The PDK used here is IHP SG13G2 with a modified .lib file: the timing, capacitance and power values were changed, while the .lef, .gds and wire RC files are unchanged. All results below are for the modified .lib, and differ from what the original PDK gives.

### src/rtl/user_au_obi_reader.sv
// user_au_obi_reader: OBI manager that fetches a block of 32-bit samples
// from memory and streams them out through a small sample FIFO.

package user_au_obi_pkg;
   localparam int unsigned AddrWidth = 32;
   localparam int unsigned IdWidth   = 1;

   typedef struct packed {
      logic [AddrWidth-1:0] addr;
      logic                 we;
      logic [3:0]           be;
      logic [31:0]          wdata;
      logic [IdWidth-1:0]   aid;
   } obi_a_t;

   typedef struct packed {
      logic   req;
      obi_a_t a;
   } obi_req_t;

   typedef struct packed {
      logic [31:0] rdata;
      logic        err;
   } obi_r_t;

   typedef struct packed {
      logic   gnt;
      logic   rvalid;
      obi_r_t r;
   } obi_rsp_t;
endpackage

module user_au_obi_reader
   import user_au_obi_pkg::*;
#(
   parameter int unsigned FifoDepth = 4
) (
   input  logic                 clk_i,
   input  logic                 rst_i,
   output obi_req_t             obi_req_o,
   input  obi_rsp_t             obi_rsp_i,
   input  logic                 start_i,
   input  logic                 stop_i,
   input  logic [AddrWidth-1:0] base_addr_i,
   input  logic [15:0]          len_i,
   input  logic                 loop_i,
   output logic                 busy_o,
   output logic                 done_o,
   output logic                 err_o,
   output logic [31:0]          data_o,
   output logic                 valid_o,
   input  logic                 ready_i
);

   localparam int unsigned PtrW = $clog2(FifoDepth);
   localparam int unsigned CntW = $clog2(FifoDepth + 1);

   typedef enum logic [1:0] {
      IDLE,
      REQ,
      WAIT,
      FLUSH
   } state_e;

   state_e               state_q, state_d;
   logic [15:0]          idx_q, idx_d;
   logic [15:0]          len_q, len_d;
   logic [AddrWidth-1:0] base_q, base_d;
   logic                 loop_q, loop_d;
   logic                 err_q, err_d;
   logic                 done_q, done_d;
   logic                 pend_q, pend_d;
   logic [PtrW-1:0]      wptr_q, wptr_d;
   logic [PtrW-1:0]      rptr_q, rptr_d;
   logic [CntW-1:0]      cnt_q, cnt_d;
   logic [31:0]          mem_q [FifoDepth];

   logic            push, pop, clr, free, last;
   logic [CntW-1:0] cnt_after;

   // Next-state logic: transfer sequencing, FIFO bookkeeping, OBI request.
   always_comb begin
      state_d   = state_q;
      idx_d     = idx_q;
      len_d     = len_q;
      base_d    = base_q;
      loop_d    = loop_q;
      err_d     = err_q;
      done_d    = 1'b0;
      pend_d    = pend_q;
      clr       = 1'b0;
      obi_req_o = '0;

      push = (state_q == WAIT) && pend_q && obi_rsp_i.rvalid
             && !obi_rsp_i.r.err && !stop_i;
      pop  = (cnt_q != '0) && ready_i;
      cnt_after = cnt_q + CntW'(push) - CntW'(pop);
      free = cnt_after < CntW'(FifoDepth);
      last = idx_q == (len_q - 16'd1);

      unique case (state_q)
         IDLE: begin
            if (start_i) begin
               base_d = base_addr_i & ~AddrWidth'(3);
               len_d  = len_i;
               loop_d = loop_i;
               err_d  = 1'b0;
               idx_d  = '0;
               pend_d = 1'b0;
               if (len_i == '0) begin
                  done_d = 1'b1;
               end else begin
                  state_d = free ? REQ : WAIT;
               end
            end
         end
         REQ: begin
            obi_req_o.req    = 1'b1;
            obi_req_o.a.be   = 4'hF;
            obi_req_o.a.addr = base_q + AddrWidth'({idx_q, 2'b00});
            if (stop_i) begin
               clr     = 1'b1;
               pend_d  = obi_rsp_i.gnt;
               state_d = obi_rsp_i.gnt ? FLUSH : IDLE;
            end else if (obi_rsp_i.gnt) begin
               pend_d  = 1'b1;
               state_d = WAIT;
            end
         end
         WAIT: begin
            if (stop_i) begin
               clr     = 1'b1;
               pend_d  = pend_q && !obi_rsp_i.rvalid;
               state_d = pend_d ? FLUSH : IDLE;
            end else if (pend_q && obi_rsp_i.rvalid) begin
               pend_d = 1'b0;
               if (obi_rsp_i.r.err) begin
                  err_d   = 1'b1;
                  state_d = IDLE;
               end else if (last && !loop_q) begin
                  done_d  = 1'b1;
                  state_d = IDLE;
               end else begin
                  idx_d   = last ? '0 : idx_q + 16'd1;
                  state_d = free ? REQ : WAIT;
               end
            end else if (!pend_q && free) begin
               state_d = REQ;
            end
         end
         FLUSH: begin
            if (obi_rsp_i.rvalid) begin
               pend_d  = 1'b0;
               state_d = IDLE;
            end
         end
         default: state_d = IDLE;
      endcase

      if (clr) begin
         wptr_d = '0;
         rptr_d = '0;
         cnt_d  = '0;
      end else begin
         wptr_d = wptr_q + PtrW'(push);
         rptr_d = rptr_q + PtrW'(pop);
         cnt_d  = cnt_after;
      end
   end

   // Control and FIFO pointer registers with synchronous reset.
   always_ff @(posedge clk_i) begin
      if (rst_i) begin
         state_q <= IDLE;
         idx_q   <= '0;
         len_q   <= '0;
         base_q  <= '0;
         loop_q  <= 1'b0;
         err_q   <= 1'b0;
         done_q  <= 1'b0;
         pend_q  <= 1'b0;
         wptr_q  <= '0;
         rptr_q  <= '0;
         cnt_q   <= '0;
      end else begin
         state_q <= state_d;
         idx_q   <= idx_d;
         len_q   <= len_d;
         base_q  <= base_d;
         loop_q  <= loop_d;
         err_q   <= err_d;
         done_q  <= done_d;
         pend_q  <= pend_d;
         wptr_q  <= wptr_d;
         rptr_q  <= rptr_d;
         cnt_q   <= cnt_d;
      end
   end

   // Sample storage; validity is tracked by the count, so no reset needed.
   always_ff @(posedge clk_i) begin
      if (push) begin
         mem_q[wptr_q] <= obi_rsp_i.r.rdata;
      end
   end

   assign busy_o  = state_q != IDLE;
   assign done_o  = done_q;
   assign err_o   = err_q;
   assign valid_o = cnt_q != '0;
   assign data_o  = valid_o ? mem_q[rptr_q] : '0;

endmodule
### config.mk
export PLATFORM = ihp-sg13g2
export DESIGN_NAME = user_au_obi_reader
export DESIGN_NICKNAME = d
export VERILOG_FILES = /design/src/rtl/user_au_obi_reader.sv
export SDC_FILE = /design/constraint.sdc
export NUM_CORES = 1
export LEC_CHECK = 0
export BUFFER_PORTS_ARGS = -buffer_cell sg13g2_buf_2
export CORE_UTILIZATION = 55
export DETAILED_ROUTE_END_ITERATION = 6
export GPL_TIMING_DRIVEN = 0
export LIB_FILES = /design/modified/sg13g2_stdcell_typ_1p20V_25C.lib
export PLACE_DENSITY = 0.79
export SLEW_MARGIN = 5
export SYNTH_ARGS = -nofsm -noshare
export SYNTH_HDL_FRONTEND = slang
export SYNTH_SLANG_ARGS = --single-unit
### constraint.sdc
create_clock -name clk_i -period 2.1 [get_ports clk_i]
set_input_delay 0.315 -clock clk_i [delete_from_list [all_inputs] [get_ports clk_i]]
set_output_delay 0.315 -clock clk_i [all_outputs]
set_load 0.01 [all_outputs]
### ihp-sg13g2_excerpts/config.mk
# Some lines of ihp-sg13g2/config.mk
# A value set with ?= is a default, which the design's own settings replace.
export DONT_USE_CELLS += \
sg13g2_lgcp_1 \
sg13g2_sighold \
sg13g2_slgcp_1 \
sg13g2_dfrbp_2
export CORE_MARGIN ?= 17.5
export PLACE_DENSITY ?= 0.65
export MIN_ROUTING_LAYER    ?= Metal2
export MAX_ROUTING_LAYER    ?= Metal5
### ihp-sg13g2_excerpts/tech.lef
# Some lines of ihp-sg13g2/lef/sg13g2_tech.lef
LAYER Metal2
  TYPE ROUTING ;
  DIRECTION VERTICAL ;
  PITCH 0.48 ;
  WIDTH 0.20 ;
END Metal2
LAYER Metal3
  TYPE ROUTING ;
  DIRECTION HORIZONTAL ;
  PITCH 0.42 ;
  WIDTH 0.20 ;
END Metal3
LAYER Metal4
  TYPE ROUTING ;
  DIRECTION VERTICAL ;
  PITCH 0.48 ;
  WIDTH 0.20 ;
END Metal4
LAYER Metal5
  TYPE ROUTING ;
  DIRECTION HORIZONTAL ;
  PITCH 0.42 ;
  WIDTH 0.20 ;
END Metal5
# Some lines of ihp-sg13g2/lef/sg13g2_stdcell.lef
SITE CoreSite
  CLASS CORE ;
  SIZE 0.48 BY 3.78 ;
END CoreSite
### ihp-sg13g2_excerpts/setRC.tcl
# Some lines of ihp-sg13g2/setRC.tcl
# Resistance in kohm and capacitance in pF, per um of wire. Final timing uses extracted values instead.
set_layer_rc -layer Metal2 -resistance 2.53519E-03 -capacitance 1.69121E-04
set_layer_rc -layer Metal3 -resistance 1.54329E-03 -capacitance 1.82832E-04
set_layer_rc -layer Metal4 -resistance 6.31424E-04 -capacitance 1.66454E-04
set_layer_rc -layer Metal5 -resistance 6.84051E-04 -capacitance 8.57431E-05
set_wire_rc -signal -resistance 2.07259E-03 -capacitance 1.73072E-04
set_wire_rc -clock -resistance 2.48603E-03 -capacitance 1.44812E-04
### ihp-sg13g2_excerpts/modified/cells.lib
/* modified .lib: these are not the original PDK's values */
/* Excerpt of the modified library that the flow read. Cells: for some kinds of gate, the type with
   the most total area after synthesis of run 1. Some cells of the worst setup path after layout of
   run 1 are included. Some of that path's arcs have their delay table, with only the index points
   near the path's slews and loads. Of an arc's conditions, only those that set its delay on the
   path are kept. The other tables are samples, cut to their first index points. Everything else is
   left out. */
/* /design/modified/sg13g2_stdcell_typ_1p20V_25C.lib (modified) */
library (sg13g2_stdcell_typ_1p20V_25C) {
  delay_model : table_lookup;
  capacitive_load_unit (1,pf);
  leakage_power_unit : "1pW";
  time_unit : "1ns";
  voltage_unit : "1V";
  nom_voltage : 1.2;
  power_lut_template (POWER_7x7ds1) {
    variable_1 : input_transition_time;
    variable_2 : total_output_net_capacitance;
  }
  lu_table_template (TIMING_DELAY_7x7ds1) {
    variable_1 : input_net_transition;
    variable_2 : total_output_net_capacitance;
  }
  power_lut_template (passive_POWER_7x1ds1) {
    variable_1 : input_transition_time;
  }
  cell (sg13g2_a21oi_1) {
    area : 9.072;
    cell_leakage_power : 90.4368;
    pin (Y) {
      direction : "output";
      function : "!((A1*A2)+B1)";
      timing () {
        related_pin : "A2";
        timing_sense : negative_unate;
        timing_type : combinational;
        cell_fall (TIMING_DELAY_7x7ds1) {
          index_1 ("0.0186, 0.0966");
          index_2 ("0.001, 0.0234");
          values ( \
            "0.0288594, 0.0912404", \
            "0.0478666, 0.115885" \
          );
        }
      }
    }
    pin (A1) {
      direction : "input";
      capacitance : 0.00244128;
    }
    pin (A2) {
      direction : "input";
      capacitance : 0.00247009;
    }
    pin (B1) {
      direction : "input";
      capacitance : 0.00233141;
    }
  }
  cell (sg13g2_and2_1) {
    area : 9.072;
    cell_leakage_power : 89.4465;
    pin (X) {
      direction : "output";
      function : "(A*B)";
      timing () {
        related_pin : "A";
        timing_sense : positive_unate;
        timing_type : combinational;
        cell_rise (TIMING_DELAY_7x7ds1) {
          index_1 ("0.0186, 0.0966");
          index_2 ("0.001, 0.0234, 0.039");
          values ( \
            "0.0377896, 0.0769967, 0.101907", \
            "0.0561377, 0.0958996, 0.120767" \
          );
        }
      }
    }
    pin (A) {
      direction : "input";
      capacitance : 0.00226288;
    }
    pin (B) {
      direction : "input";
      capacitance : 0.00225715;
    }
  }
  cell (sg13g2_buf_1) {
    area : 7.2576;
    cell_leakage_power : 46.3331;
    pin (X) {
      direction : "output";
      function : "A";
    }
    pin (A) {
      direction : "input";
      capacitance : 0.00224076;
    }
  }
  cell (sg13g2_buf_8) {
    area : 23.5872;
    pin (X) {
      direction : "output";
      function : "A";
      timing () {
        related_pin : "A";
        timing_sense : positive_unate;
        timing_type : combinational;
        cell_rise (TIMING_DELAY_7x7ds1) {
          index_1 ("0.0186, 0.0966");
          index_2 ("0.001, 0.1872");
          values ( \
            "0.0335222, 0.0772266", \
            "0.0562071, 0.100617" \
          );
        }
      }
    }
    pin (A) {
      direction : "input";
      capacitance : 0.00848012;
    }
  }
  cell (sg13g2_dfrbpq_1) {
    area : 48.9888;
    cell_leakage_power : 275.679;
    pin (Q) {
      direction : "output";
      function : "IQ";
      timing () {
        related_pin : "CLK";
        timing_sense : non_unate;
        timing_type : rising_edge;
        cell_rise (TIMING_DELAY_7x7ds1) {
          index_1 ("0.0186, 0.0966, 0.174");
          index_2 ("0.001, 0.0234");
          values ( \
            "0.0812822, 0.115209", \
            "0.100819, 0.135045", \
            "0.114167, 0.14833" \
          );
        }
      }
    }
    pin (CLK) {
      direction : "input";
      capacitance : 0.00276968;
      internal_power () {
        rise_power (passive_POWER_7x1ds1) {
          index_1 ("0.0186, 0.0966, 0.174");
          values ( \
            "0.0152446, 0.0147115, 0.0147479" \
          );
        }
      }
    }
    pin (D) {
      direction : "input";
      capacitance : 0.00141962;
    }
    pin (RESET_B) {
      direction : "input";
      capacitance : 0.00508666;
    }
    ff (IQ,IQN) {
      clear : "RESET_B'";
      clocked_on : "CLK";
      next_state : "D";
    }
  }
  cell (sg13g2_inv_1) {
    area : 5.4432;
    cell_leakage_power : 49.7725;
    pin (Y) {
      direction : "output";
      function : "!(A)";
      timing () {
        related_pin : "A";
        timing_sense : negative_unate;
        timing_type : combinational;
        cell_rise (TIMING_DELAY_7x7ds1) {
          index_1 ("0.0186, 0.0966");
          index_2 ("0.001, 0.0234");
          values ( \
            "0.0100767, 0.0415995", \
            "0.0195184, 0.0624157" \
          );
        }
      }
    }
    pin (A) {
      direction : "input";
      capacitance : 0.00243733;
    }
  }
  cell (sg13g2_mux2_1) {
    area : 18.144;
    cell_leakage_power : 123.169;
    pin (X) {
      direction : "output";
      function : "(!S*A0)+(S*A1)";
      timing () {
        related_pin : "A0";
        timing_sense : positive_unate;
        timing_type : combinational;
        cell_rise (TIMING_DELAY_7x7ds1) {
          index_1 ("0.0186, 0.0966");
          index_2 ("0.001, 0.0234, 0.039");
          values ( \
            "0.0466575, 0.0883638, 0.114579", \
            "0.0676308, 0.109534, 0.135806" \
          );
        }
      }
      internal_power () {
        related_pin : "S";
        rise_power (POWER_7x7ds1) {
          index_1 ("0.0186, 0.0966, 0.174");
          index_2 ("0.001, 0.0234");
          values ( \
            "0.00980291, 0.010214", \
            "0.00970426, 0.0100945", \
            "0.00967057, 0.00998431" \
          );
        }
      }
    }
    pin (A0) {
      direction : "input";
      capacitance : 0.00189077;
    }
    pin (A1) {
      direction : "input";
      capacitance : 0.00196153;
    }
    pin (S) {
      direction : "input";
      capacitance : 0.00343421;
    }
  }
  cell (sg13g2_nand2_1) {
    area : 7.2576;
    cell_leakage_power : 63.3716;
    pin (Y) {
      direction : "output";
      function : "!(A*B)";
      internal_power () {
        related_pin : "B";
        rise_power (POWER_7x7ds1) {
          index_1 ("0.0186, 0.0966");
          index_2 ("0.001, 0.0234, 0.039");
          values ( \
            "0.00235932, 0.00253777, 0.00250792", \
            "0.00217481, 0.00237313, 0.00237941" \
          );
        }
      }
    }
    pin (A) {
      direction : "input";
      capacitance : 0.00279935;
    }
    pin (B) {
      direction : "input";
      capacitance : 0.00288878;
    }
  }
  cell (sg13g2_nand4_1) {
    area : 10.8864;
    pin (Y) {
      direction : "output";
      function : "!(A*B*C*D)";
      timing () {
        related_pin : "C";
        timing_sense : negative_unate;
        timing_type : combinational;
        cell_fall (TIMING_DELAY_7x7ds1) {
          index_1 ("0.0186, 0.0966, 0.174");
          index_2 ("0.001, 0.0234");
          values ( \
            "0.0483057, 0.15684", \
            "0.0639524, 0.175132", \
            "0.0748854, 0.191034" \
          );
        }
      }
    }
    pin (A) {
      direction : "input";
      capacitance : 0.0027849;
    }
    pin (B) {
      direction : "input";
      capacitance : 0.00292003;
    }
    pin (C) {
      direction : "input";
      capacitance : 0.0029382;
    }
    pin (D) {
      direction : "input";
      capacitance : 0.00290936;
    }
  }
  cell (sg13g2_nor2_1) {
    area : 7.2576;
    cell_leakage_power : 56.388;
    pin (Y) {
      direction : "output";
      function : "!(A+B)";
      timing () {
        related_pin : "B";
        timing_sense : negative_unate;
        timing_type : combinational;
        cell_rise (TIMING_DELAY_7x7ds1) {
          index_1 ("0.0186, 0.0966, 0.174");
          index_2 ("0.001, 0.0234");
          values ( \
            "0.0223295, 0.105767", \
            "0.0367405, 0.128008", \
            "0.0445247, 0.148963" \
          );
        }
      }
    }
    pin (A) {
      direction : "input";
      capacitance : 0.00279743;
    }
    pin (B) {
      direction : "input";
      capacitance : 0.00268554;
    }
  }
  cell (sg13g2_o21ai_1) {
    area : 9.072;
    cell_leakage_power : 68.3856;
    pin (Y) {
      direction : "output";
      function : "!((A1+A2)*B1)";
      timing () {
        related_pin : "A1";
        timing_sense : negative_unate;
        timing_type : combinational;
        cell_rise (TIMING_DELAY_7x7ds1) {
          index_1 ("0.0186, 0.0966, 0.174");
          index_2 ("0.0234, 0.039");
          values ( \
            "0.194555, 0.287956", \
            "0.222748, 0.316395", \
            "0.246876, 0.340865" \
          );
        }
      }
    }
    pin (A1) {
      direction : "input";
      capacitance : 0.00323669;
    }
    pin (A2) {
      direction : "input";
      capacitance : 0.00320698;
    }
    pin (B1) {
      direction : "input";
      capacitance : 0.00308124;
    }
  }
  cell (sg13g2_or3_1) {
    area : 12.7008;
    cell_leakage_power : 89.0038;
    pin (X) {
      direction : "output";
      function : "(A+B+C)";
    }
    pin (A) {
      direction : "input";
      capacitance : 0.00189379;
    }
    pin (B) {
      direction : "input";
      capacitance : 0.00184517;
    }
    pin (C) {
      direction : "input";
      capacitance : 0.00175425;
    }
  }
  cell (sg13g2_or4_1) {
    area : 14.5152;
    pin (X) {
      direction : "output";
      function : "(A+B+C+D)";
      timing () {
        related_pin : "A";
        timing_sense : positive_unate;
        timing_type : combinational;
        cell_fall (TIMING_DELAY_7x7ds1) {
          index_1 ("0.0186, 0.0966, 0.174");
          index_2 ("0.001, 0.0234, 0.039");
          values ( \
            "0.119248, 0.174907, 0.201187", \
            "0.136006, 0.191652, 0.218392", \
            "0.148095, 0.204141, 0.230657" \
          );
        }
      }
    }
    pin (A) {
      direction : "input";
      capacitance : 0.00188913;
    }
    pin (B) {
      direction : "input";
      capacitance : 0.00182292;
    }
    pin (C) {
      direction : "input";
      capacitance : 0.001799;
    }
    pin (D) {
      direction : "input";
      capacitance : 0.00173907;
    }
  }
  cell (sg13g2_tiehi) {
    area : 7.2576;
    cell_leakage_power : 26.1297;
    pin (L_HI) {
      direction : "output";
      function : "1";
    }
  }
  cell (sg13g2_xnor2_1) {
    area : 14.5152;
    cell_leakage_power : 97.3835;
    pin (Y) {
      direction : "output";
      function : "!(A^B)";
    }
    pin (A) {
      direction : "input";
      capacitance : 0.00399147;
    }
    pin (B) {
      direction : "input";
      capacitance : 0.0036127;
    }
  }
  cell (sg13g2_xor2_1) {
    area : 14.5152;
    pin (X) {
      direction : "output";
      function : "(A^B)";
      timing () {
        related_pin : "A";
        timing_sense : positive_unate;
        timing_type : combinational;
        when : "!B";
        cell_rise (TIMING_DELAY_7x7ds1) {
          index_1 ("0.0966, 0.174, 0.3294");
          index_2 ("0.001, 0.0234");
          values ( \
            "0.0837005, 0.186208", \
            "0.102881, 0.204902", \
            "0.131157, 0.232618" \
          );
        }
      }
    }
    pin (A) {
      direction : "input";
      capacitance : 0.00407914;
    }
    pin (B) {
      direction : "input";
      capacitance : 0.00364628;
    }
  }
}
The following results are with the modified .lib, not the original.
Word-level counts from Yosys, hierarchy flattened
Memory sizes are Yosys's and may differ from the RTL's. A register that Yosys moved wholly into a read port is not among the register bits.
Index checks and enable logic that the tools add are counted.
{"block": "totals", "memories": 1, "in_bits": 89, "output_inout_bits": 107, "ram_bits": 128, "regBits": 75, "word_cells": 108}
{"block": "classes", "mux": 47, "magnitude_cmp": 1, "n_eq_ne": 15, "reduce_logical": 26, "addsub": 7}
{"name": "mem_q", "words": 4, "width": 32, "read_ports": 1, "rd_clocked_by_memory_dff": 1, "wr": 1, "line_no": "76", "rtl": "logic [31:0] mem_q [FifoDepth];"}
{"operator": "16-bit 2-to-1 mux", "count": 6}
{"operator": "33-bit 2-to-1 mux", "count": 1}
{"operator": "32-bit by 18-bit adder with 32-bit output", "count": 1}
{"operator": "32-bit 2-to-1 mux", "count": 1}
{"operator": "16-bit one-hot mux with 2 select lines", "count": 1}
{"operator": "2-bit 2-to-1 mux", "count": 14}
{"operator": "1-bit 2-to-1 mux", "count": 19}
{"operator": "16-bit by 1-bit adder with 16-bit output (second input constant)", "count": 1}
{"operator": "16-bit equality test", "count": 1}
{"operator": "16-bit logical NOT", "count": 1}
{"operator": "16-bit by 1-bit subtractor with 16-bit output (second input constant)", "count": 1}
{"operator": "2-bit inequality test (second input constant)", "count": 7}
{"operator": "5-bit AND reduction", "count": 2}
{"operator": "1-bit logical AND", "count": 9}
{"operator": "2-bit one-hot mux with 4 select lines", "count": 1}
{"operator": "6-bit AND reduction", "count": 1}
{"operator": "1-bit logical NOT", "count": 5}
{"operator": "2-bit by 1-bit adder with 2-bit output", "count": 2}
{"operator": "2-bit equality test (second input constant)", "count": 2}
{"operator": "4-bit 2-to-1 mux", "count": 1}
{"operator": "4-bit by 2-bit inequality test with 1-bit output (second input constant)", "count": 1}
{"operator": "1-bit one-hot mux with 2 select lines", "count": 2}
{"operator": "1-bit one-hot mux with 4 select lines", "count": 1}
{"operator": "4-bit AND reduction", "count": 1}
{"operator": "other kinds (12)", "count": 14}

Depth between registers and ports, before layout
Gate-level depths: netlist of run 1.
{"block": "depth", "ltp_word": 14, "mapped_depth": 13, "ltp_nobuf": 9}

Worst setup path before layout of run 1
No wires, ideal clock.
{"block": "synth_timing", "path_kind": "reg-to-output", "startpoint": "register idx_q[3]", "endpoint": "output obi_req_o[62] in the netlist's numbering", "path_buffers": 3, "stages_incl_launch_ff": 13, "path_slack_ns": 0.822, "t_required_ns": 1.785, "arrival_ns": 0.963, "path_cell_list": "dfrbpq_1 > buf_8 > nand2_1 > a221oi_1 > or3_1 > buf_2 > a221oi_1 > or4_1 > o21ai_1 > buf_2 > nand4_1 > xor2_1 > nor2_1"}
{"item": "start, declared", "line_no": "66", "rtl": "logic [15:0] idx_q, idx_d;"}
{"item": "start signal, assigned", "line_no": "187", "rtl": "idx_q <= idx_d;"}
{"item": "end, declared", "line_no": "40", "rtl": "output obi_req_t obi_req_o,"}

Use of the excerpt's cells after synthesis of run 1
{"cell": "dfrbpq_1", "count": 203, "area_um2": 9944.7}
{"cell": "mux2_1", "count": 129, "area_um2": 2340.6}
{"cell": "nand2_1", "count": 132, "area_um2": 958.0}
{"cell": "buf_1", "count": 116, "area_um2": 841.9}
{"cell": "a21oi_1", "count": 91, "area_um2": 825.6}
{"cell": "nor2_1", "count": 71, "area_um2": 515.3}
{"cell": "and2_1", "count": 55, "area_um2": 499.0}
{"cell": "xnor2_1", "count": 29, "area_um2": 420.9}
{"cell": "xor2_1", "count": 27, "area_um2": 391.9}
{"cell": "o21ai_1", "count": 43, "area_um2": 390.1}
{"cell": "nand4_1", "count": 20, "area_um2": 217.7}
{"cell": "or3_1", "count": 12, "area_um2": 152.4}
{"cell": "inv_1", "count": 20, "area_um2": 108.9}
{"cell": "buf_8", "count": 4, "area_um2": 94.3}
{"cell": "or4_1", "count": 4, "area_um2": 58.1}
{"cell": "tiehi", "count": 1, "area_um2": 7.3}
{"cell": "other types (20)", "count": 198, "area_um2": 2980.8}
{"cell": "all cells", "count": 1155, "area_um2": 20747.4}

Worst setup path after layout of run 1, arc by arc
With extracted wires. A load is pins plus wire; the timer also models wire resistance, so a delay can differ from the table's value at that load.
{"block": "layout_path_start", "path_kind": "reg-to-output", "launch_clk_at_ns": 0.1671}
{"cell": "dfrbpq_1", "arc": "CLK -> Q", "edge_in_out": "rise -> rise", "input_wire_delay_ns": 0.0000, "in_slew_ns": 0.0148, "fanout": 2, "output_load_pF": 0.0128, "cell_delay_ns": 0.0982}
{"cell": "buf_8", "arc": "A -> X", "edge_in_out": "rise -> rise", "input_wire_delay_ns": 0.0001, "in_slew_ns": 0.0316, "fanout": 3, "output_load_pF": 0.0183, "cell_delay_ns": 0.0413}
{"cell": "buf_1", "arc": "A -> X", "edge_in_out": "rise -> rise", "input_wire_delay_ns": 0.0002, "in_slew_ns": 0.0138, "fanout": 8, "output_load_pF": 0.0396, "cell_delay_ns": 0.0947}
{"cell": "xor2_1", "arc": "A -> X", "edge_in_out": "rise -> rise", "input_wire_delay_ns": 0.0006, "in_slew_ns": 0.0999, "fanout": 3, "output_load_pF": 0.0110, "cell_delay_ns": 0.1300}
{"cell": "nand4_1", "arc": "C -> Y", "edge_in_out": "rise -> fall", "input_wire_delay_ns": 0.0000, "in_slew_ns": 0.0904, "fanout": 3, "output_load_pF": 0.0128, "cell_delay_ns": 0.1210}
{"cell": "nand2_1", "arc": "A -> Y", "edge_in_out": "fall -> rise", "input_wire_delay_ns": 0.0001, "in_slew_ns": 0.1062, "fanout": 1, "output_load_pF": 0.0065, "cell_delay_ns": 0.0408}
{"cell": "a21oi_1", "arc": "A2 -> Y", "edge_in_out": "rise -> fall", "input_wire_delay_ns": 0.0001, "in_slew_ns": 0.0313, "fanout": 2, "output_load_pF": 0.0084, "cell_delay_ns": 0.0529}
{"cell": "or4_1", "arc": "A -> X", "edge_in_out": "fall -> fall", "input_wire_delay_ns": 0.0001, "in_slew_ns": 0.0441, "fanout": 2, "output_load_pF": 0.0101, "cell_delay_ns": 0.1474}
{"cell": "o21ai_1", "arc": "A1 -> Y", "edge_in_out": "fall -> rise", "input_wire_delay_ns": 0.0001, "in_slew_ns": 0.0405, "fanout": 4, "output_load_pF": 0.0251, "cell_delay_ns": 0.2126}
{"cell": "buf_2", "arc": "A -> X", "edge_in_out": "rise -> rise", "input_wire_delay_ns": 0.0004, "in_slew_ns": 0.2368, "fanout": 3, "output_load_pF": 0.0140, "cell_delay_ns": 0.0918}
{"cell": "buf_1", "arc": "A -> X", "edge_in_out": "rise -> rise", "input_wire_delay_ns": 0.0001, "in_slew_ns": 0.0282, "fanout": 8, "output_load_pF": 0.0398, "cell_delay_ns": 0.0988}
{"cell": "nand4_1", "arc": "C -> Y", "edge_in_out": "rise -> fall", "input_wire_delay_ns": 0.0006, "in_slew_ns": 0.1004, "fanout": 1, "output_load_pF": 0.0047, "cell_delay_ns": 0.0830}
{"cell": "xor2_1", "arc": "B -> X", "edge_in_out": "fall -> fall", "input_wire_delay_ns": 0.0000, "in_slew_ns": 0.0598, "fanout": 1, "output_load_pF": 0.0036, "cell_delay_ns": 0.0806}
{"cell": "nor2_1", "arc": "B -> Y", "edge_in_out": "fall -> rise", "input_wire_delay_ns": 0.0000, "in_slew_ns": 0.0374, "fanout": 1, "output_load_pF": 0.0044, "cell_delay_ns": 0.0388}
{"cell": "buf_2", "arc": "A -> X", "edge_in_out": "rise -> rise", "input_wire_delay_ns": 0.0000, "in_slew_ns": 0.0366, "fanout": 1, "output_load_pF": 0.0148, "cell_delay_ns": 0.0515}
{"block": "layout_capture", "arrival_ns": 1.5533, "t_required_ns": 1.7850, "path_slack_ns": 0.2317}

The following results are with the modified .lib, not the original.
==> results_dict.tcl, run 1 <==
set metrics [dict create \
    status "finished clean" \
    core_mm2 0.0374 \
    critPathKind "reg -> out" \
    tns_ns 0 \
    arrival_ns 1.55 \
    stdcell_count 1647 \
    clk_latency_ns 0.17 \
    synthTopCellsByArea "dfrbpq_1 (48%), mux2_1 (11%), mux4_1 (5.9%), nand2_1 (4.6%), buf_1 (4.1%)" \
    power_frac_clock 0.281 \
    grt_start_max_net_pins 9 \
    yosysUniqueCellTypes 36 \
    drv_fanout 0 \
    seq_area_frac_synth 0.479 \
    num_vias 9269 \
    holdPathStages 2 \
    vdd_ir_drop_max_v 0.00655 \
    start_util 0.555 \
    hold_violations 0 \
    floorplan.rows 51 \
    startpoint_type "flop" \
    grt_pass1_wl_um 66400 \
    drt_iter0_drc 595 \
    final.period_utilization 0.890 \
    pre_cts_slack_ns 0.419 \
    power.total_mw 11.5 \
    drive_gt1_frac 0.131 \
    diodes 0 \
    wl_per_cell_um 26.0 \
    synth_area_per_cell_um2 18.0 \
    clk_pin_slew_ns 0.01 \
    drc_errors 0 \
    fin_util 0.690 \
    syn_inst 1155 \
    synth_top_area_cell "dfrbpq_1" \
    slowest_stage "o21ai_1" \
    tritoncts "done" \
    fin_ws_ns 0.232 \
    finalSetupViolations 0 \
    p_seq_frac 0.651 \
    taps 0 \
    crit_required_ns 1.78 \
    switching_share 0.141 \
    wirelength_um 42900 \
    first_pass_iters 5 \
    vias_per_cell 5.63 \
    ant_nets 0 \
    min_period_ns 1.87 \
    cts_inserted_buffers 31 \
    syn-cell-area_mm2 0.0207 \
    cts_resized 0 \
    yosys_warnings 1 \
    ys_seq_elements 203 \
    power_density_mw_per_mm2 446 \
    post-synth-top-count-cell "dfrbpq_1" \
    synth_top_area_share 0.479 \
    die_width_um 229 \
    io_buffer_count 155 \
    clock-root-buffer "buf_8" \
    rr_worst_depth 14 \
    p_switching_mw 1.62 \
    slew_headroom 0.893 \
    hp-class "reg -> reg" \
    slew_viol_final 0 \
    postCtsSetupRepairBufs 0 \
    synth_common_cells "dfrbpq_1 (203), nand2_1 (132), mux2_1 (129)" \
    comb_power_share 0.068 \
    cpPeakStageDelay_ns 0.21 \
    synth_flop_cell "dfrbpq_1" \
    grt-ovfl-total 0 \
    grt_pass1_vias 9654 \
    layout-area-overhead-vs-synth_pct 24.3 \
    cts_max_path_buffers 3 \
    path_cells "buf_8 -> buf_1 -> xor2_1 -> nand4_1 -> nand2_1 -> a21oi_1 -> or4_1 -> o21ai_1 -> buf_2 -> buf_1 -> nand4_1 -> xor2_1 -> nor2_1 -> buf_2" \
    htree_levels 2 \
    ioPinCount 196 \
    worstMarginPinSlew_ns 0.269 \
    achievable-frequency_mhz 535 \
    cts_hold_buf 0 \
    fp.dieH_um 229 \
    grt_usage 0.107 \
    grt_setup_unrepaired "no" \
    gp_congestion 0.522 \
    grt_antenna_before_repair 0 \
    cap_violations 0 \
    cp_max_fo 8 \
    nets 1735 \
    cts_num_sinks 203 \
    end_kind "output pin" \
    p_leak_nw 420 \
    p_int_mw 9.89 \
    dp_cells 1613 \
    fp.dieArea_mm2 0.0525 \
    dpl.hpwl_um 34700 \
    clock_skew_ns 0.00930 \
]
## path summary, 6_finish.rpt
check                  from            end  slack, ns
setup / recovery   idx_q[8]  obi_req_o[62]       0.23
hold / removal    len_q[15]      len_q[15]       0.16
setup reg to reg   len_q[0]       idx_q[3]       0.70
hold reg to reg   len_q[15]      len_q[15]       0.16
## power by group through the flow
stage / Combinational [mW] / Sequential, mW / Clock (mW)
after floorplan: 0.499 / 7.50 / 0
after global placement: 0.704 / 7.52 / 0
after detailed placement: 0.764 / 7.52 / 0
after CTS: 0.767 / 7.48 / 3.27
after global routing: 0.871 / 7.49 / 3.41
final: 0.782 / 7.49 / 3.24
## area by class of cell
class | instances | area (um^2)
Multi-Input combinational cell | 792 | 9560
Fill cell | 1721 | 11600
Buffer | 138 | 1120
Tie cell | 239 | 1730
Clock buffer | 34 | 1430
Inverter | 20 | 109
Sequential cell | 203 | 9940
Timing Repair Buffer | 221 | 1890
## state kept, by name (all words and copies together) (netlist names)
signal   cells
pend_q       1
len_q       16
idx_q       16
rptr_q       2
cnt_q        3
loop_q       1
state_q      2
err_o        1
base_q      30
done_o       1
wptr_q       2
mem_q      128
## worst max-delay path, delay by kind of cell, from the launching register on
| family | cells | cell delay [ns] |
|---|---|---|
| AO/OA/AOI/OAI | 2 | 0.26 |
| XOR/XNOR | 2 | 0.21 |
| AND/OR/NAND/NOR | 5 | 0.43 |
| buffers and inverters | 5 | 0.37 |
| flip-flops | 1 | 0.10 |
## layer usage
layer / share of wire / track usage / wire, um
Metal2: 0.57 / 0.291 / 24700
Metal4: 0.040 / 0.00241 / 1710
Metal3: 0.39 / 0.150 / 16500
Metal5: 0 / 0 / 0
## placed cells by master (no fill, tap or decap), types with 43 or more instances in the layout
cell type  instances
a21oi_1           91
tiehi            203
dfrbpq_1         203
mux2_1           129
nand2_1          132
buf_1            182
nor2_1            71
buf_2            170
and2_1            55
o21ai_1           43
## stage by stage
| step | area, um^2 | hold WS, ns |
|---|---|---|
| CTS | 25800 | 0.158 |
| global placement | 23900 | 0.150 |
| global route | 25800 | 0.163 |
| floorplan | 22500 | 0.146 |
| finish | 25800 | 0.158 |
| detailed placement | 24400 | 0.156 |
## logic make-up after synthesis
kind of cell    count (synthesis)  share of synthesized area
mux                           161                      0.172
other cells                     2                   0.000700
simple gates                  418                      0.177
buf+inv                       158                     0.0590
xor+xnor                       56                     0.0392
compound gates                157                     0.0730
flops                         203                      0.479
Power figures use the tool's default switching activity.
==> inputs of run 2 (changes only) <==
- BUFFER_PORTS_ARGS: -buffer_cell sg13g2_buf_2 -> not set
- DONT_BUFFER_PORTS: not set -> 1
- PLACE_DENSITY: 0.79 -> 0.73
The following results are with the modified .lib, not the original.
==> run 2 against run 1 <==
Register-to-register slack lost 0.03 ns. Count of clock-buffer cells in the layout is the same. Global-route usage shrank 0.44 points. First-iteration DRC count shrank 20%. Clock skew shrank 0.0022 ns. Critical endpoint is now obi_req_o[65]. Largest power group unchanged.
==> results_dict.tcl, run 2 (synthesized netlist as in run 1, its figures left out) <==
set metrics [dict create \
    status "finished clean" \
    io_buffer_count 0 \
    fp.dieH_um 229 \
    wl_per_cell_um 27.6 \
    nets 1580 \
    tritoncts "done" \
    drc_errors 0 \
    grt_setup_unrepaired "no" \
    first_pass_iters 6 \
    postCtsSetupRepairBufs 0 \
    startpoint_type "flop" \
    end_kind "output pin" \
    cts_inserted_buffers 31 \
    vias_per_cell 5.80 \
    tns_ns 0 \
    floorplan.rows 51 \
    hp-class "reg -> reg" \
    clock_skew_ns 0.00709 \
    n_fill_cell 1794 \
    final_cell_mix "dfrbpq_1 (203), tiehi (203), buf_1 (182)" \
    slew_headroom 0.873 \
    achievable-frequency_mhz 531 \
    cts_hold_buf 0 \
    cts_max_path_buffers 3 \
    grt_pass1_wl_um 63300 \
    top_register "mem_q" \
    clock-root-buffer "buf_8" \
    drt_iter0_drc 477 \
    finalSetupViolations 0 \
    drv_fanout 0 \
    vdd_ir_drop_max_v 0.0139 \
    cts_num_sinks 203 \
    clk_pin_slew_ns 0.02 \
    drive_gt1_frac 0.0402 \
    die_width_um 229 \
    wl_metal2_um 22800 \
    hold_violations 0 \
    grt_pass1_vias 8946 \
    gp_congestion 0.527 \
    clk_latency_ns 0.17 \
    grt_antenna_before_repair 0 \
    p_leak_nw 452 \
    cts_resized 0 \
    ant_nets 0 \
    wl_metal4_um 1160 \
    final.period_utilization 0.897 \
    slew_viol_final 0 \
    reg_top3 "mem_q x128, base_q x30" \
    num_vias 8661 \
    grt-ovfl-total 0 \
    grt_usage 0.103 \
    layout-area-overhead-vs-synth_pct 17.5 \
    critPathKind "reg -> out" \
    core_mm2 0.0374 \
    min_period_ns 1.88 \
    wl_metal3_um 17300 \
    htree_levels 2 \
    cap_violations 0 \
    dpl.hpwl_um 32800 \
    ioPinCount 196 \
    crit_required_ns 1.78 \
    fin_util 0.652 \
    fp.dieArea_mm2 0.0525 \
    diodes 0 \
    largest_register_ffs 128 \
    arrival_ns 1.57 \
    start_util 0.555 \
    worstMarginPinSlew_ns 0.318 \
    grt_start_max_net_pins 11 \
    power_density_mw_per_mm2 468 \
    taps 0 \
    regArea_mm2 0.00994 \
    multi_input_area_mm2 0.00956 \
    wirelength_um 41200 \
    cp_max_fo 8 \
]
-- run 2: cell count changes in the layout (fill, tap and decap cells not counted), sizes merged --
| cell | delta |
|---|---|
| buf | -155 |
-- run 2: report_power, final --
part | switching, mW | total [mW] | internal [mW]
logic | 0.414 | 0.685 | 0.271
registers | 0.0465 | 7.49 | 7.44
clock network | 1.13 | 3.25 | 2.12
total | 1.59 | 11.4 | 9.83
-- run 2: area by class of cell --
class	instances	area share
Timing Repair Buffer	66	0.0196
Inverter	20	0.00447
Tie cell	239	0.0711
Clock buffer	34	0.0588
Sequential cell	203	0.408
Buffer	138	0.0458
Multi-Input combinational cell	792	0.392
-- run 2: final timing paths --
path / start / to / slack (ns) / cells after the start
max: idx_q[8] / obi_req_o[65] / 0.22 / 13
min: len_q[15] / len_q[15] / 0.16 / 2
max reg2reg: len_q[0] / idx_q[1] / 0.67 / 14
min reg2reg: len_q[15] / len_q[15] / 0.16 / 2
-- run 2: metrics by stage --
| step | hold slack, ns | setup WS, ns | instances | power, mW | area, um^2 |
|---|---|---|---|---|---|
| floorplan | 0.146 | 0.822 | 1392 | 8.00 | 22500 |
| global placement | 0.152 | 0.600 | 1392 | 8.13 | 22500 |
| detailed placement | 0.156 | 0.412 | 1457 | 8.19 | 22900 |
| CTS | 0.158 | 0.219 | 1491 | 11.4 | 24400 |
| global route | 0.167 | 0.0537 | 1492 | 11.7 | 24400 |
| finish | 0.159 | 0.217 | 1492 | 11.4 | 24400 |
-- run 2: worst max-delay path, stage by stage, from the launching register on --
cell	delay [ns]
dfrbpq_1	0.11
buf_8	0.04
buf_1	0.10
xor2_1	0.14
nand4_1	0.12
nand2_1	0.03
a21oi_1	0.05
or4_1	0.16
o21ai_1	0.21
buf_2	0.09
buf_1	0.09
nand4_1	0.08
xor2_1	0.08
nor2_1	0.09
-- run 2: layer usage --
metal / vias up / share of wire / track usage
Metal1: 4591 / - / -
Metal2: 3912 / 0.55 / 0.262
Metal3: 158 / 0.42 / 0.155
Metal4: 0 / 0.028 / 0.00440
Metal5: - / 0 / 0
==> inputs of run 3 (changes only) <==
- ABC_AREA: not set -> 1
The following results are with the modified .lib, not the original.
==> run 3 against run 2 <==
Register-to-register slack improved by 0.09 ns. Fmax rose by 17%. Clock power barely moved. Wire length rose by 16%. Setup slack improved by 0.28 ns. Largest cell class unchanged. Clock skew fell by 0.0030 ns. Non-clock buffer count rose by 1. Synthesized cell count rose by 34%. Sequential share of layout area fell by 0.14 points. First-iteration DRC count rose by 50%.
==> results_dict.tcl, run 3 <==
set metrics [dict create \
    status "finished clean" \
    critPathKind "reg -> out" \
    largest_register_ffs 128 \
    clk_latency_ns 0.17 \
    synth_area_per_cell_um2 13.4 \
    yosysUniqueCellTypes 31 \
    vdd_ir_drop_max_v 0.0139 \
    cts_hold_buf 0 \
    hold_violations 0 \
    synth_common_cells "nand2_1 (239), a21oi_1 (206), dfrbpq_1 (203)" \
    crit_required_ns 1.78 \
    cts_resized 0 \
    p_switching_mw 3.45 \
    cts_max_path_buffers 3 \
    final_common_cell "nand2_1" \
    syn-cell-area_mm2 0.0207 \
    dpl.hpwl_um 38200 \
    htree_levels 2 \
    synth_top_area_share 0.479 \
    n_fill_cell 2023 \
    ys_seq_elements 203 \
    power_density_mw_per_mm2 613 \
    worstMarginPinSlew_ns 0.238 \
    taps 0 \
    start_util 0.555 \
    cts_inserted_buffers 31 \
    finalSetupViolations 0 \
    synth_flop_cell "dfrbpq_1" \
    clock-root-buffer "buf_8" \
    power.total_mw 15.0 \
    clock_skew_ns 0.00413 \
    drt_iter0_drc 717 \
    drc_errors 0 \
    post-synth-top-count-cell "nand2_1" \
    switching_share 0.230 \
    r2r_slack_ns 0.76 \
    reg_top3 "mem_q x128, base_q x30" \
    tns_ns 0 \
    startpoint_type "flop" \
    arrival_ns 1.29 \
    achievable-frequency_mhz 622 \
    final.period_utilization 0.766 \
    cp_max_fo 5 \
    cp_num_cells 24 \
    seq_area_frac_synth 0.479 \
    holdPathStages 2 \
    power_frac_clock 0.219 \
    grt_setup_unrepaired "no" \
    min_period_ns 1.61 \
    comb_power_share 0.214 \
    synthTopCellsByArea "dfrbpq_1 (48%), a21oi_1 (9.0%), nand2_1 (8.4%), o21ai_1 (6.7%), nor2_1 (6.3%)" \
    cts_num_sinks 203 \
    nets 1990 \
    p_leak_nw 448 \
    wl_per_cell_um 25.1 \
    cap_violations 0 \
    floorplan.rows 51 \
    first_pass_iters 5 \
    core_mm2 0.0374 \
    p_seq_frac 0.567 \
    grt-ovfl-total 0 \
    rr_worst_depth 18 \
    grt_start_max_net_pins 9 \
    num_vias 10734 \
    hp-class "reg -> reg" \
    ant_nets 0 \
    layout-area-overhead-vs-synth_pct 17.9 \
    slowest_stage "nor3_1" \
    grt_pass1_vias 10545 \
    clk_pin_slew_ns 0.02 \
    vias_per_cell 5.64 \
    io_buffer_count 0 \
    grt_pass1_wl_um 72600 \
    yosys_warnings 1 \
    fp.dieArea_mm2 0.0525 \
    tritoncts "done" \
    crit_family "simple AND/OR/NAND/NOR gates" \
    diodes 0 \
    synth_top_area_cell "dfrbpq_1" \
    cp_num_buf_inv 4 \
    grt_antenna_before_repair 0 \
    slew_headroom 0.905 \
    top_register "mem_q" \
    end_kind "output pin" \
    ioPinCount 196 \
    grt_usage 0.119 \
    fp.dieH_um 229 \
    die_width_um 229 \
    postCtsSetupRepairBufs 0 \
    final_cell_mix "nand2_1 (239), a21oi_1 (206), dfrbpq_1 (203), tiehi (203), buf_1 (200)" \
    drv_fanout 0 \
    wirelength_um 47700 \
    drive_gt1_frac 0.0342 \
    p_int_mw 11.5 \
    cpPeakStageDelay_ns 0.14 \
    path_common_cell "nand2_1" \
    syn_inst 1553 \
    slew_viol_final 0 \
    gp_congestion 0.542 \
    path_cells "inv_1 -> nand2_1 -> a21oi_1 -> nand2_1 -> nand2_1 -> inv_1 -> nand2_1 -> nand2_1 -> nand2b_1 -> nand3_1 -> nand3_1 -> nand2_1 -> nand2_1 -> nand2b_1 -> nand2_1 -> nand2_1 -> nand2_1 -> nand2_1 -> nand3_1 -> buf_2 -> inv_1 -> nand2_1 -> nor2_1 -> nor3_1" \
]
## run 3: area by class of cell
cell class / count / area (um^2) / share of cell area
plain buffers: 127 / 971 / 0.0397
inverters: 190 / 1040 / 0.0423
repair buffers: 78 / 566 / 0.0231
multi-input cells: 1031 / 8780 / 0.359
clock buffers: 34 / 1430 / 0.0586
tie cells: 239 / 1730 / 0.0709
flip-flops and latches: 203 / 9940 / 0.407
## run 3: logic make-up (layout without fill, tap and decap cells)
kind of cell | Yosys count | after routing | share of synthesized area
simple gates | 659 | 659 | 0.257
flops | 203 | 203 | 0.479
compound gates | 361 | 361 | 0.158
other cells | 2 | 239 | 0.000700
buf+inv | 317 | 429 | 0.0967
xor+xnor | 11 | 11 | 0.00770
## run 3: worst paths after layout
check               start            end
max              idx_q[1]  obi_req_o[66]
min          mem_q[2][31]   mem_q[2][31]
max reg2reg      len_q[1]      idx_q[15]
min reg2reg  mem_q[2][31]   mem_q[2][31]
## run 3: per-layer routing
layer / vias up / track usage / wire, um
Metal4: 0 / 0.00282 / 2060
Metal1: 5566 / - / -
Metal2: 4857 / 0.311 / 26100
Metal5: - / 0 / 0
Metal3: 311 / 0.175 / 19600
## run 3: tightest hold or removal path: stages, from the launching register on
cell and delay (ns):
dfrbpq_1 0.08, inv_1 0.02, a21oi_1 0.03
## run 3: power groups by stage
stage / registers, mW / logic (mW) / clock network [mW]
after detailed placement: 8.53 / 3.16 / 0
after global routing: 8.54 / 3.60 / 3.43
after floorplan: 8.45 / 2.29 / 0
after CTS: 8.50 / 3.18 / 3.29
final: 8.50 / 3.21 / 3.28
after global placement: 8.51 / 2.94 / 0
## run 3: through the flow
stage	setup slack [ns]	std cells	util	area (um^2)	hold WS [ns]
after global routing	0.330	1902	0.654	24500	0.151
after detailed placement	0.704	1868	0.616	23000	0.142
after floorplan	0.875	1790	-	22500	0.136
final	0.492	1902	0.654	24500	0.143
after global placement	0.718	1790	0.601	22500	0.140
after CTS	0.509	1902	0.654	24500	0.145
